==> src/rtl/riscv_pkg.sv <==
// Shared core types: memory access sizes, load/store unit states and defaults.
package riscv_pkg;

  typedef enum logic [1:0] {
    MEM_BYTE = 2'd0,
    MEM_HALF = 2'd1,
    MEM_WORD = 2'd2
  } mem_size_e;

  typedef enum logic [1:0] {
    LSU_IDLE = 2'd0,
    LSU_REQ  = 2'd1,
    LSU_WAIT = 2'd2,
    LSU_DONE = 2'd3
  } lsu_state_e;

  localparam int LSU_TIMEOUT_CYC = 255;

  // Unknown size encodings are treated like a word so they stay aligned-checked.
  function automatic logic is_misaligned(mem_size_e size, logic [1:0] addr_lo);
    case (size)
      MEM_BYTE: return 1'b0;
      MEM_HALF: return addr_lo[0];
      default:  return addr_lo != 2'b00;
    endcase
  endfunction

endpackage

==> src/rtl/load_store_unit_if.sv <==
// Word-oriented memory bus between the load/store unit (master) and memory (slave).
interface load_store_unit_if;
  logic        bus_req;
  logic        bus_we;
  logic [31:0] bus_addr;
  logic [3:0]  bus_be;
  logic [31:0] bus_wdata;
  logic        bus_gnt;
  logic        bus_rvalid;
  logic [31:0] bus_rdata;

  modport master (
    output bus_req, bus_we, bus_addr, bus_be, bus_wdata,
    input  bus_gnt, bus_rvalid, bus_rdata
  );

  modport slave (
    input  bus_req, bus_we, bus_addr, bus_be, bus_wdata,
    output bus_gnt, bus_rvalid, bus_rdata
  );
endinterface

==> src/rtl/load_store_unit_load_extend.sv <==
// Picks the addressed byte/half out of a bus word and sign- or zero-extends it.
module load_extend
  import riscv_pkg::*;
(
  input  logic [31:0] word,
  input  logic [1:0]  addr,
  input  mem_size_e   size,
  input  logic        usign,
  output logic [31:0] ext
);

  logic [7:0]  byte_sel;
  logic [15:0] half_sel;

  always_comb begin
    byte_sel = word[7:0];
    case (addr)
      2'd1:    byte_sel = word[15:8];
      2'd2:    byte_sel = word[23:16];
      2'd3:    byte_sel = word[31:24];
      default: byte_sel = word[7:0];
    endcase
    half_sel = addr[1] ? word[31:16] : word[15:0];

    ext = word;
    case (size)
      MEM_BYTE: ext = usign ? {24'b0, byte_sel} : {{24{byte_sel[7]}}, byte_sel};
      MEM_HALF: ext = usign ? {16'b0, half_sel} : {{16{half_sel[15]}}, half_sel};
      default:  ext = word;
    endcase
  end

endmodule

==> src/rtl/load_store_unit.sv <==
// Load/store unit: turns core memory requests into single word-bus transactions,
// handling lane steering, alignment faults and a bus timeout.
module load_store_unit
  import riscv_pkg::*;
#(
  parameter int TIMEOUT_CYC = LSU_TIMEOUT_CYC
) (
  input  logic               clk,
  input  logic               rst,
  input  logic               mem_read,
  input  logic               mem_write,
  input  mem_size_e          mem_size,
  input  logic               mem_usign_load,
  input  logic [31:0]        addr,
  input  logic [31:0]        wdata,
  output logic               lsu_stall,
  output logic               lsu_done,
  output logic [31:0]        lsu_rdata,
  output logic               misaligned,
  output logic               bus_err,
  load_store_unit_if.master  mem_bus
);

  localparam int CNT_W = (TIMEOUT_CYC > 1) ? $clog2(TIMEOUT_CYC) : 1;
  localparam logic [CNT_W-1:0] TO_LAST = CNT_W'(TIMEOUT_CYC - 1);

  lsu_state_e        state_q, state_d;
  logic [CNT_W-1:0]  cnt_q, cnt_d;
  logic [1:0]        addr_lo_q, addr_lo_d;
  mem_size_e         size_q, size_d;
  logic              usign_q, usign_d;
  logic [31:0]       word_q, word_d;
  logic              req_q, req_d;
  logic              we_q, we_d;
  logic [31:0]       baddr_q, baddr_d;
  logic [3:0]        be_q, be_d;
  logic [31:0]       bwdata_q, bwdata_d;
  logic              done_q, done_d;
  logic              mis_q, mis_d;
  logic              err_q, err_d;

  logic [3:0]        st_be;
  logic [31:0]       st_data;
  logic              req_any, req_both, req_mis;
  logic [31:0]       ext_data;

  assign req_any  = mem_read | mem_write;
  assign req_both = mem_read & mem_write;
  assign req_mis  = is_misaligned(mem_size, addr[1:0]);

  always_comb begin
    st_be   = 4'b1111;
    st_data = wdata;
    case (mem_size)
      MEM_BYTE: begin
        st_be   = 4'b0001 << addr[1:0];
        st_data = {4{wdata[7:0]}};
      end
      MEM_HALF: begin
        st_be   = addr[1] ? 4'b1100 : 4'b0011;
        st_data = {2{wdata[15:0]}};
      end
      default: begin
        st_be   = 4'b1111;
        st_data = wdata;
      end
    endcase
  end

  always_comb begin
    state_d   = state_q;
    cnt_d     = cnt_q;
    addr_lo_d = addr_lo_q;
    size_d    = size_q;
    usign_d   = usign_q;
    word_d    = word_q;
    req_d     = req_q;
    we_d      = we_q;
    baddr_d   = baddr_q;
    be_d      = be_q;
    bwdata_d  = bwdata_q;
    done_d    = 1'b0;
    mis_d     = 1'b0;
    err_d     = 1'b0;
    lsu_stall = 1'b0;

    case (state_q)
      LSU_IDLE: begin
        lsu_stall = req_any;
        if (req_any) begin
          addr_lo_d = addr[1:0];
          size_d    = mem_size;
          usign_d   = mem_usign_load;
          word_d    = '0;
          if (req_both || req_mis) begin
            state_d = LSU_DONE;
            done_d  = 1'b1;
            mis_d   = req_mis;
            err_d   = req_both;
          end else begin
            state_d  = LSU_REQ;
            cnt_d    = '0;
            req_d    = 1'b1;
            we_d     = mem_write;
            baddr_d  = {addr[31:2], 2'b00};
            be_d     = mem_write ? st_be : 4'b1111;
            bwdata_d = mem_write ? st_data : 32'h0;
          end
        end
      end
      LSU_REQ: begin
        lsu_stall = 1'b1;
        cnt_d     = cnt_q + CNT_W'(1);
        // A grant in the last allowed cycle still counts as accepted.
        if (mem_bus.bus_gnt || cnt_q == TO_LAST) begin
          req_d    = 1'b0;
          we_d     = 1'b0;
          baddr_d  = '0;
          be_d     = '0;
          bwdata_d = '0;
          if (!mem_bus.bus_gnt) begin
            state_d = LSU_DONE;
            done_d  = 1'b1;
            err_d   = 1'b1;
          end else if (we_q) begin
            state_d = LSU_DONE;
            done_d  = 1'b1;
          end else begin
            state_d = LSU_WAIT;
          end
        end
      end
      LSU_WAIT: begin
        lsu_stall = 1'b1;
        cnt_d     = cnt_q + CNT_W'(1);
        if (mem_bus.bus_rvalid) begin
          word_d  = mem_bus.bus_rdata;
          state_d = LSU_DONE;
          done_d  = 1'b1;
        end else if (cnt_q == TO_LAST) begin
          word_d  = '0;
          state_d = LSU_DONE;
          done_d  = 1'b1;
          err_d   = 1'b1;
        end
      end
      LSU_DONE: begin
        state_d = LSU_IDLE;
      end
      default: begin
        state_d = LSU_IDLE;
      end
    endcase
  end

  always_ff @(posedge clk) begin
    if (rst) begin
      state_q   <= LSU_IDLE;
      cnt_q     <= '0;
      addr_lo_q <= '0;
      size_q    <= MEM_BYTE;
      usign_q   <= 1'b0;
      word_q    <= '0;
      req_q     <= 1'b0;
      we_q      <= 1'b0;
      baddr_q   <= '0;
      be_q      <= '0;
      bwdata_q  <= '0;
      done_q    <= 1'b0;
      mis_q     <= 1'b0;
      err_q     <= 1'b0;
    end else begin
      state_q   <= state_d;
      cnt_q     <= cnt_d;
      addr_lo_q <= addr_lo_d;
      size_q    <= size_d;
      usign_q   <= usign_d;
      word_q    <= word_d;
      req_q     <= req_d;
      we_q      <= we_d;
      baddr_q   <= baddr_d;
      be_q      <= be_d;
      bwdata_q  <= bwdata_d;
      done_q    <= done_d;
      mis_q     <= mis_d;
      err_q     <= err_d;
    end
  end

  load_extend u_load_extend (
    .word  (word_q),
    .addr  (addr_lo_q),
    .size  (size_q),
    .usign (usign_q),
    .ext   (ext_data)
  );

  assign mem_bus.bus_req   = req_q;
  assign mem_bus.bus_we    = we_q;
  assign mem_bus.bus_addr  = baddr_q;
  assign mem_bus.bus_be    = be_q;
  assign mem_bus.bus_wdata = bwdata_q;

  assign lsu_done   = done_q;
  assign misaligned = mis_q;
  assign bus_err    = err_q;
  assign lsu_rdata  = done_q ? ext_data : 32'h0;

endmodule

==> src/flat_wrapper.sv <==
// flat-port wrapper written by rule: the top's interface ports become plain ports
module load_store_unit_flat import riscv_pkg::*;
#(
  parameter int TIMEOUT_CYC = LSU_TIMEOUT_CYC
)
  (clk, rst, mem_read, mem_write, mem_size, mem_usign_load, addr, wdata, lsu_stall, lsu_done, lsu_rdata, misaligned, bus_err, mem_bus_bus_req, mem_bus_bus_we, mem_bus_bus_addr, mem_bus_bus_be, mem_bus_bus_wdata, mem_bus_bus_gnt, mem_bus_bus_rvalid, mem_bus_bus_rdata);
  load_store_unit_if mem_bus_i ();
  input  logic clk;
  input  logic rst;
  input  logic mem_read;
  input  logic mem_write;
  input  mem_size_e mem_size;
  input  logic mem_usign_load;
  input  logic [31:0] addr;
  input  logic [31:0] wdata;
  output logic lsu_stall;
  output logic lsu_done;
  output logic [31:0] lsu_rdata;
  output logic misaligned;
  output logic bus_err;
  output wire logic [$bits(mem_bus_i.bus_req)-1:0] mem_bus_bus_req;
  output wire logic [$bits(mem_bus_i.bus_we)-1:0] mem_bus_bus_we;
  output wire logic [$bits(mem_bus_i.bus_addr)-1:0] mem_bus_bus_addr;
  output wire logic [$bits(mem_bus_i.bus_be)-1:0] mem_bus_bus_be;
  output wire logic [$bits(mem_bus_i.bus_wdata)-1:0] mem_bus_bus_wdata;
  input wire logic [$bits(mem_bus_i.bus_gnt)-1:0] mem_bus_bus_gnt;
  input wire logic [$bits(mem_bus_i.bus_rvalid)-1:0] mem_bus_bus_rvalid;
  input wire logic [$bits(mem_bus_i.bus_rdata)-1:0] mem_bus_bus_rdata;
  assign mem_bus_bus_req = mem_bus_i.bus_req;
  assign mem_bus_bus_we = mem_bus_i.bus_we;
  assign mem_bus_bus_addr = mem_bus_i.bus_addr;
  assign mem_bus_bus_be = mem_bus_i.bus_be;
  assign mem_bus_bus_wdata = mem_bus_i.bus_wdata;
  assign mem_bus_i.bus_gnt = mem_bus_bus_gnt;
  assign mem_bus_i.bus_rvalid = mem_bus_bus_rvalid;
  assign mem_bus_i.bus_rdata = mem_bus_bus_rdata;
  load_store_unit #(.TIMEOUT_CYC(TIMEOUT_CYC)) u_core (.clk(clk), .rst(rst), .mem_read(mem_read), .mem_write(mem_write), .mem_size(mem_size), .mem_usign_load(mem_usign_load), .addr(addr), .wdata(wdata), .lsu_stall(lsu_stall), .lsu_done(lsu_done), .lsu_rdata(lsu_rdata), .misaligned(misaligned), .bus_err(bus_err), .mem_bus(mem_bus_i));
endmodule
==> config.mk <==
export PLATFORM = asap7
export DESIGN_NAME = load_store_unit_flat
export DESIGN_NICKNAME = d
export VERILOG_FILES = /design/src/rtl/riscv_pkg.sv /design/src/rtl/load_store_unit_if.sv /design/src/rtl/load_store_unit_load_extend.sv /design/src/rtl/load_store_unit.sv /design/src/flat_wrapper.sv
export SDC_FILE = /design/constraint.sdc
export NUM_CORES = 1
export LEC_CHECK = 0
export BUFFER_PORTS_ARGS = -buffer_cell BUFx2_ASAP7_75t_R
export CORE_ASPECT_RATIO = 2
export CORE_MARGIN = 1
export CORE_UTILIZATION = 55
export CORNER = TC
export CTS_CLUSTER_SIZE = 24
export DETAILED_ROUTE_END_ITERATION = 7
export HOLD_SLACK_MARGIN = 12.0
export PLACE_DENSITY = 0.83
export SYNTH_ARGS = -nofsm -noshare
export SYNTH_HDL_FRONTEND = slang
export SYNTH_HIERARCHICAL = 1
export SYNTH_MINIMUM_KEEP_SIZE = 0
export SYNTH_SLANG_ARGS = --single-unit
==> constraint.sdc <==
# times in ps, capacitances in fF
create_clock -name clk -period 650 [get_ports clk]
set_clock_uncertainty 20 [all_clocks]
set_input_delay 97.5 -clock clk [delete_from_list [all_inputs] [get_ports clk]]
set_output_delay 97.5 -clock clk [all_outputs]
set_load 1 [all_outputs]
==> key figures, run 1 <==
Route
  – Iter 0 DRT Violations: 256
  – M4 routed WL: 250 um
  – DRT M2 WL: 790 um
  – DRC violations left: 0
  – M3 wire len: 1120 um
  – Vias/cell: 7.02
  – Routed wire length: 2330 um
  – Routed vias: 8188
  – Wirelength per Cell: 1.99 um
  – Drt first pass iters: 6
  – Antenna violation net count after detailed routing: 0

Global route
  – Overall Global Routing Usage: 0.115
  – Pin count of the biggest net entering global routing: 77
  – Global route overflow: 0
  – Vias in the first global route: 7681
  – Global-route wire length before repair: 3640 um

Die
  – Die X: 11.5 um
  – Die area: 242 sq um
  – Die height: 21.0 um
  – Starting density of the core: 0.557
  – Row count: 70
  – Placeable Area: 179 sq um
  – I/O pin count: 211

Setup path
  – Critical Path RT: 533 ps
  – Crit-path max FO: 35
  – CP arrival: 461 ps
  – Critical path class: flip-flop to output port
  – Critical path capture point type: output port
  – CP Launch Type: flip-flop

Layout
  – Sequential cell area: 34.4 sq um
  – Multi-input logic area: 53.6 sq um
  – Layout cell share with drive strength beyond 1: 0.471
  – # nets final: 1120
  – Area growth syn-to-layout: 19.5%
  – Fillers: 978
  – # diodes: 0
  – Non-Filler Instances: 1166

Timing
  – Endpoints failing setup: 0
  – Fmax: 1730 MHz
  – Fin Hold WS: 30.9 ps
  – Setup TNS: 0 ps
  – Slew Limit Headroom: 0.213
  – Final min period: 578 ps
  – Final Hold Viols: 0
  – Actual slew at the worst max-slew pin: 252 ps
  – Unrepaired setup endpoints after global routing: no
  – Max-slew violation count: 0
  – Period utilization: 0.889

Outcome
  – Status: complete, no violations

Placed design
  – HPWL Detailed: 1670 um
  – Placed insts: 1136
  – Routability cong.: 0.572
  – Number of port buffers: 208

Clocking
  – Reg clk slew, reported paths: 15 ps
  – H-tree depth: 4
  – Clock Sinks: 118
  – Clk buf depth: 2
  – Setup bufs post-CTS: 0
  – Root buffer cell: BUFx4
  – Worst-Skew Late Latency: 83 ps
  – Num CTS Buffers: 17
  – Quantity of gates resized following cts: 0
  – Hold-fix buffers at CTS: 0
  – CTS tree: built

Logic synthesis
  – Mean Syn Cell Area: 0.116 sq um
  – Post-synthesis sequential area ratio: 0.346
  – Synth unique cells: 34
  – Mapped Area: 99.4 sq um
  – Mapped Cells: 854
  – Seq cells post-synth: 118
  – Yosys warning count: 34

Worst hold path
  – HP Class: input port to flip-flop

Flow run
  – Maxcap violations: 0

Pwr
  – Power, Total: 0.000737 W
  – Worst vdd rail ir drop: 2070 uV
  – Power Dens Cells: 6200 mW/mm^2
  – Leak: 116 nW
-- Yosys cell counts --
cell      count  area share
OAI22x1       1      0.0015
AO222x2       8       0.014
OA22x2       14       0.021
OR4x1         1      0.0010
AND2x4        2      0.0029
OA21x2       24       0.025
AOI221x1      1      0.0021
BUFx3         7      0.0062
OR5x1         2      0.0023
AND3x1       38       0.033
AO221x2       7       0.011
OR3x1         8      0.0070
AO21x1       89       0.078
AO22x1        8       0.011
TIELOx1       1     0.00044
OR2x2         3      0.0026
AND4x1       30       0.031
XNOR2x2       1      0.0016
AO221x1      11       0.016
AO33x2        1      0.0015
AOI211x1      5      0.0088
INVx1       129       0.057
BUFx2        60       0.044
AOI21x1       3      0.0035
DFFHQNx1    118        0.35
AO21x2       29       0.030
AND5x1        2      0.0023
OAI21x1       6      0.0070
NAND2x1      12       0.011
AND2x2      134        0.12
OA211x2      15       0.018
BUFx6f        5      0.0073
AO32x1       34       0.040
NOR2x1       45       0.040
-- power by group --
group,internal (W),switching (W)
clock,0.000161,0.0000890
sequential,0.000254,0.0000118
combinational,0.000101,0.000121
total,0.000515,0.000222
-- sequential cells by signal, indices dropped and copies added (netlist names) --
| register | count |
|---|---|
| u_core/mem_bus.bus_addr | 30 |
| u_core/misaligned | 1 |
| u_core/mem_bus.bus_be | 4 |
| u_core/bus_err | 1 |
| u_core/addr_lo_q | 2 |
| u_core/lsu_done | 1 |
| u_core/mem_bus.bus_we | 1 |
| u_core/cnt_q | 8 |
| u_core/mem_bus.bus_wdata | 32 |
| u_core/mem_bus.bus_req | 1 |
| u_core/state_q | 2 |
| u_core/usign_q | 1 |
| u_core/word_q | 32 |
| u_core/size_q | 2 |
-- cell usage in the layout (no fill, tap or decap), types with 5 or more instances in the layout --
| master | n |
|---|---|
| INVx1 | 128 |
| BUFx3 | 5 |
| BUFx2 | 209 |
| AO221x1 | 10 |
| AND2x2 | 134 |
| NOR2x1 | 45 |
| AO32x1 | 34 |
| BUFx10 | 20 |
| AOI211x1 | 5 |
| OA211x2 | 15 |
| AO21x2 | 29 |
| AND4x1 | 30 |
| OA21x2 | 24 |
| OA22x2 | 14 |
| NAND2x1 | 12 |
| AO22x1 | 8 |
| AO222x2 | 8 |
| AND3x1 | 38 |
| DFFHQNx1 | 118 |
| OR3x1 | 8 |
| OAI21x1 | 6 |
| AO221x2 | 8 |
| AO21x1 | 89 |
-- per-stage QoR --
| stage | instance area (sq um) | util | setup slack [ps] |
|---|---|---|---|
| floorplan | 99.5 | - | 273 |
| global placement | 113 | 0.635 | 168 |
| detailed placement | 113 | 0.635 | 162 |
| CTS | 119 | 0.665 | 81.6 |
| global route | 119 | 0.665 | 57.7 |
| finish | 119 | 0.665 | 71.9 |
-- critical path, stage by stage (launching register included) --
cell and delay (ps):
DFFHQNx1 48, INVx1 99, INVx1 43, AO33x2 84
AO222x2 55, AND2x2 21, BUFx2 20
-- per-layer routing --
| metal | GRT usage | up-vias | part of all wire |
|---|---|---|---|
| M7 | 0 | - | 0 |
| M6 | 0 | 0 | 0 |
| M5 | 0.0562 | 0 | 0.070 |
| M4 | 0.0416 | 153 | 0.11 |
| M3 | 0.226 | 628 | 0.48 |
| M2 | 0.239 | 4166 | 0.34 |
| M1 | - | 3241 | - |
-- worst paths after layout --
path / from / endpoint / slack, ps / cells after the start
worst max-delay path: u_core/size_q[1]$_SDFFE_PP0P_ / lsu_rdata[10] / 72 / 6
worst min-delay path: mem_bus_bus_rdata[6] / u_core/word_q[6]$_SDFFE_PP0P_ / 31 / 3
worst max register to register: u_core/state_q[1]$_SDFFE_PP0P_ / u_core/mem_bus.bus_addr[29]$_SDFFE_PP0P_ / 187 / 5
worst min register to register: u_core/mem_bus.bus_req$_SDFFE_PP0P_ / u_core/mem_bus.bus_req$_SDFFE_PP0P_ / 39 / 1
-- cell families (layout without fill, tap and decap cells) --
group | Yosys count | after routing | synth area share
compound gates | 256 | 256 | 0.287
xor+xnor | 1 | 1 | 0.00161
buf+inv | 201 | 372 | 0.114
flops | 118 | 118 | 0.346
other cells | 1 | 2 | 0.000440
simple gates | 277 | 277 | 0.251
-- cell type report --
type,instances,share of cell area
clock buffers,26,0.0424
clock inverters,4,0.00270
inverters,129,0.0476
multi-input cells,534,0.451
flip-flops and latches,118,0.290
well taps,140,0.0344
tie cells,2,0.000736
repair buffers,213,0.131
(Power assumes the default switching activity.)
==> inputs of run 2 (changes only) <==
--- a/config.mk
+++ b/config.mk
@@ -13,7 +13,7 @@
 export CTS_CLUSTER_SIZE = 24
 export DETAILED_ROUTE_END_ITERATION = 7
 export HOLD_SLACK_MARGIN = 12.0
-export PLACE_DENSITY = 0.83
+export PLACE_DENSITY = 0.84
 export SYNTH_ARGS = -nofsm -noshare
 export SYNTH_HDL_FRONTEND = slang
 export SYNTH_HIERARCHICAL = 1
==> key figures, run 2 (synthesis results as in run 1) <==
Pwr
  – Switching share of power: 0.291 (-0.0105)
  – Int Pwr: 0.000538 W (+4.5%)
  – Power Dens Cells: 6350 mW/mm^2 (+2.4%)
  – Clock power share: 0.359 (+0.020)
  – Flop pwr share: 0.350 (-0.010)
  – Power, Total: 0.000759 W (+3.0%)
  – Sw Pwr: 0.000221 W (-0.59%)
  – Leak: 117 nW (+0.94%)
  – Combinational power share: 0.292 (-0.009)
  – Worst vdd rail ir drop: 2170 uV (+4.5%)

Global route
  – Pin count of the biggest net entering global routing: 77 (unchanged)
  – Global-route wire length before repair: 3590 um (-1.3%)
  – Global route overflow: 0 (unchanged)
  – Vias in the first global route: 7666 (-0.20%)
  – Overall Global Routing Usage: 0.113 (-0.00197)

Clocking
  – CTS tree: built
  – Reg clk slew, reported paths: 14 ps (about the same)
  – Setup bufs post-CTS: 0 (unchanged)
  – Clock Sinks: 118 (unchanged)
  – Quantity of gates resized following cts: 0 (unchanged)
  – Worst-Skew Late Latency: 82 ps (about the same)
  – Hold-fix buffers at CTS: 0 (unchanged)
  – H-tree depth: 4 (unchanged)
  – Num CTS Buffers: 17 (unchanged)
  – Root buffer cell: BUFx4
  – Clk buf depth: 2 (unchanged)

Timing
  – Fmax: 1750 MHz (+0.96%)
  – Unrepaired setup endpoints after global routing: no
  – Setup TNS: 0 ps (unchanged)
  – Period utilization: 0.881 (-0.00850)
  – Max-slew violation count: 0 (unchanged)
  – Slew Limit Headroom: 0.202 (-0.0107)
  – Final min period: 573 ps (-5.52 ps)
  – Final Hold Viols: 0 (unchanged)
  – Actual slew at the worst max-slew pin: 255 ps (+3.44 ps)
  – Endpoints failing setup: 0 (unchanged)

Die
  – Die X: 11.5 um (unchanged)
  – I/O pin count: 211 (unchanged)
  – Placeable Area: 179 sq um (unchanged)
  – Die height: 21.0 um (unchanged)
  – Row count: 70 (unchanged)
  – Die area: 242 sq um (unchanged)
  – Starting density of the core: 0.557 (unchanged)

Route
  – Vias/cell: 6.93 (-1.3%)
  – Wirelength per Cell: 1.95 um (-2.4%)
  – Drt first pass iters: 4 (-2)
  – Antenna violation net count after detailed routing: 0 (unchanged)
  – Routed wire length: 2270 um (-2.2%)
  – Routed vias: 8093 (-1.2%)
  – DRC violations left: 0 (unchanged)
  – Iter 0 DRT Violations: 170 (-34%)

Layout
  – Most frequent cells in the layout: BUFx2, AND2x2, INVx1
  – Layout cell share with drive strength beyond 1: 0.472 (+0.00103)
  – Layout Cell Area excl Fill: 120 sq um (+0.56%)
  – # nets final: 1121 (+0.089%)
  – Commonest non-fill, non-tap cell in the layout: BUFx2
  – Area growth syn-to-layout: 20.2%
  – # diodes: 0 (unchanged)

Placed design
  – HPWL Detailed: 1650 um (-1.2%)
  – Routability cong.: 0.560 (-2.2%)
  – Number of port buffers: 208 (unchanged)
  – Placed cell area: 114 sq um (about the same)

Setup path
  – Worst Reg2Reg Path Length in Cells: 5 (unchanged)
  – Crit-path max FO: 25 (-29%)
  – Critical Path RT: 533 ps (about the same)
  – CP arrival: 455 ps (-6 ps)
  – Reg-to-Reg End: u_core/mem_bus.bus_addr[27]$_SDFFE_PP0P_
  – Critical path capture point type: output port
  – Flop-to-flop setup slack: 196 ps (+9 ps)
  – CP Launch Type: flip-flop
  – Reg-to-Reg Start: u_core/state_q[1]$_SDFFE_PP0P_
  – Critical path class: flip-flop to output port

Worst hold path
  – Hold Path Sink: u_core/usign_q$_SDFFE_PP0P_
  – Hold Crit Start: mem_usign_load
  – Min-Delay Path Depth: 2 (-1)
  – HP Class: input port to flip-flop

Outcome
  – Status: complete, no violations

Flow run
  – Maxcap violations: 0 (unchanged)
-- run 2: worst max-delay path by stage --
stage | from | end | slack (ps)
after global placement | mem_write | u_core/mem_bus.bus_addr[30]$_SDFFE_PP0P_ | 168
after CTS | u_core/addr_lo_q[1]$_SDFFE_PP0P_ | lsu_rdata[15] | 85
after floorplan | u_core/addr_lo_q[1]$_SDFFE_PP0P_ | lsu_rdata[15] | 273
after detailed placement | mem_write | u_core/mem_bus.bus_addr[28]$_SDFFE_PP0P_ | 162
final | u_core/addr_lo_q[1]$_SDFFE_PP0P_ | lsu_rdata[10] | 77
after global routing | u_core/addr_lo_q[1]$_SDFFE_PP0P_ | lsu_rdata[11] | 64
-- run 2: metal layers --
layer | global-route usage | routed length (um) | part of all wire
M2 | 0.234 | 750 | 0.33
M3 | 0.227 | 1110 | 0.49
M4 | 0.0408 | 276 | 0.12
M5 | 0.0486 | 138 | 0.061
M6 | 0 | 0 | 0
M7 | 0 | 0 | 0
-- run 2: cell type report --
cell class / count / area [sq um]
fillers: 979 / 59.1
multi-input cells: 534 / 53.6
flip-flops and latches: 118 / 34.4
repair buffers: 214 / 15.7
clock buffers: 29 / 5.80
inverters: 129 / 5.66
well taps: 140 / 4.08
clock inverters: 2 / 0.146
tie cells: 2 / 0.0875
-- run 2: through the flow --
stage	instances	util	hold slack (ps)	setup slack [ps]
floorplan	855	-	36.3	273
global placement	1137	0.636	39.1	168
detailed placement	1137	0.636	38.4	162
CTS	1168	0.669	26.1	85.3
global route	1168	0.669	23.8	63.7
finish	1168	0.669	28.8	77.4
-- run 2: power groups by stage --
| stage | registers, W | logic, W | clock network [W] |
|---|---|---|---|
| 5_1_grt | 0.000266 | 0.000232 | 0.000281 |
| 2_1_floorplan | 0.000269 | 0.000191 | 0 |
| 6_report | 0.000265 | 0.000222 | 0.000272 |
| 4_1_cts | 0.000265 | 0.000221 | 0.000275 |
| 3_3_place_gp | 0.000272 | 0.000218 | 0 |
| 3_5_place_dp | 0.000272 | 0.000220 | 0 |
-- run 2: worst max-delay path: stages (launching register included) --
cell	delay, ps
DFFHQNx1	48
INVx1	42
INVx1	65
AO21x1	42
AO33x2	69
AO222x2	56
AND2x2	21
BUFx2	20
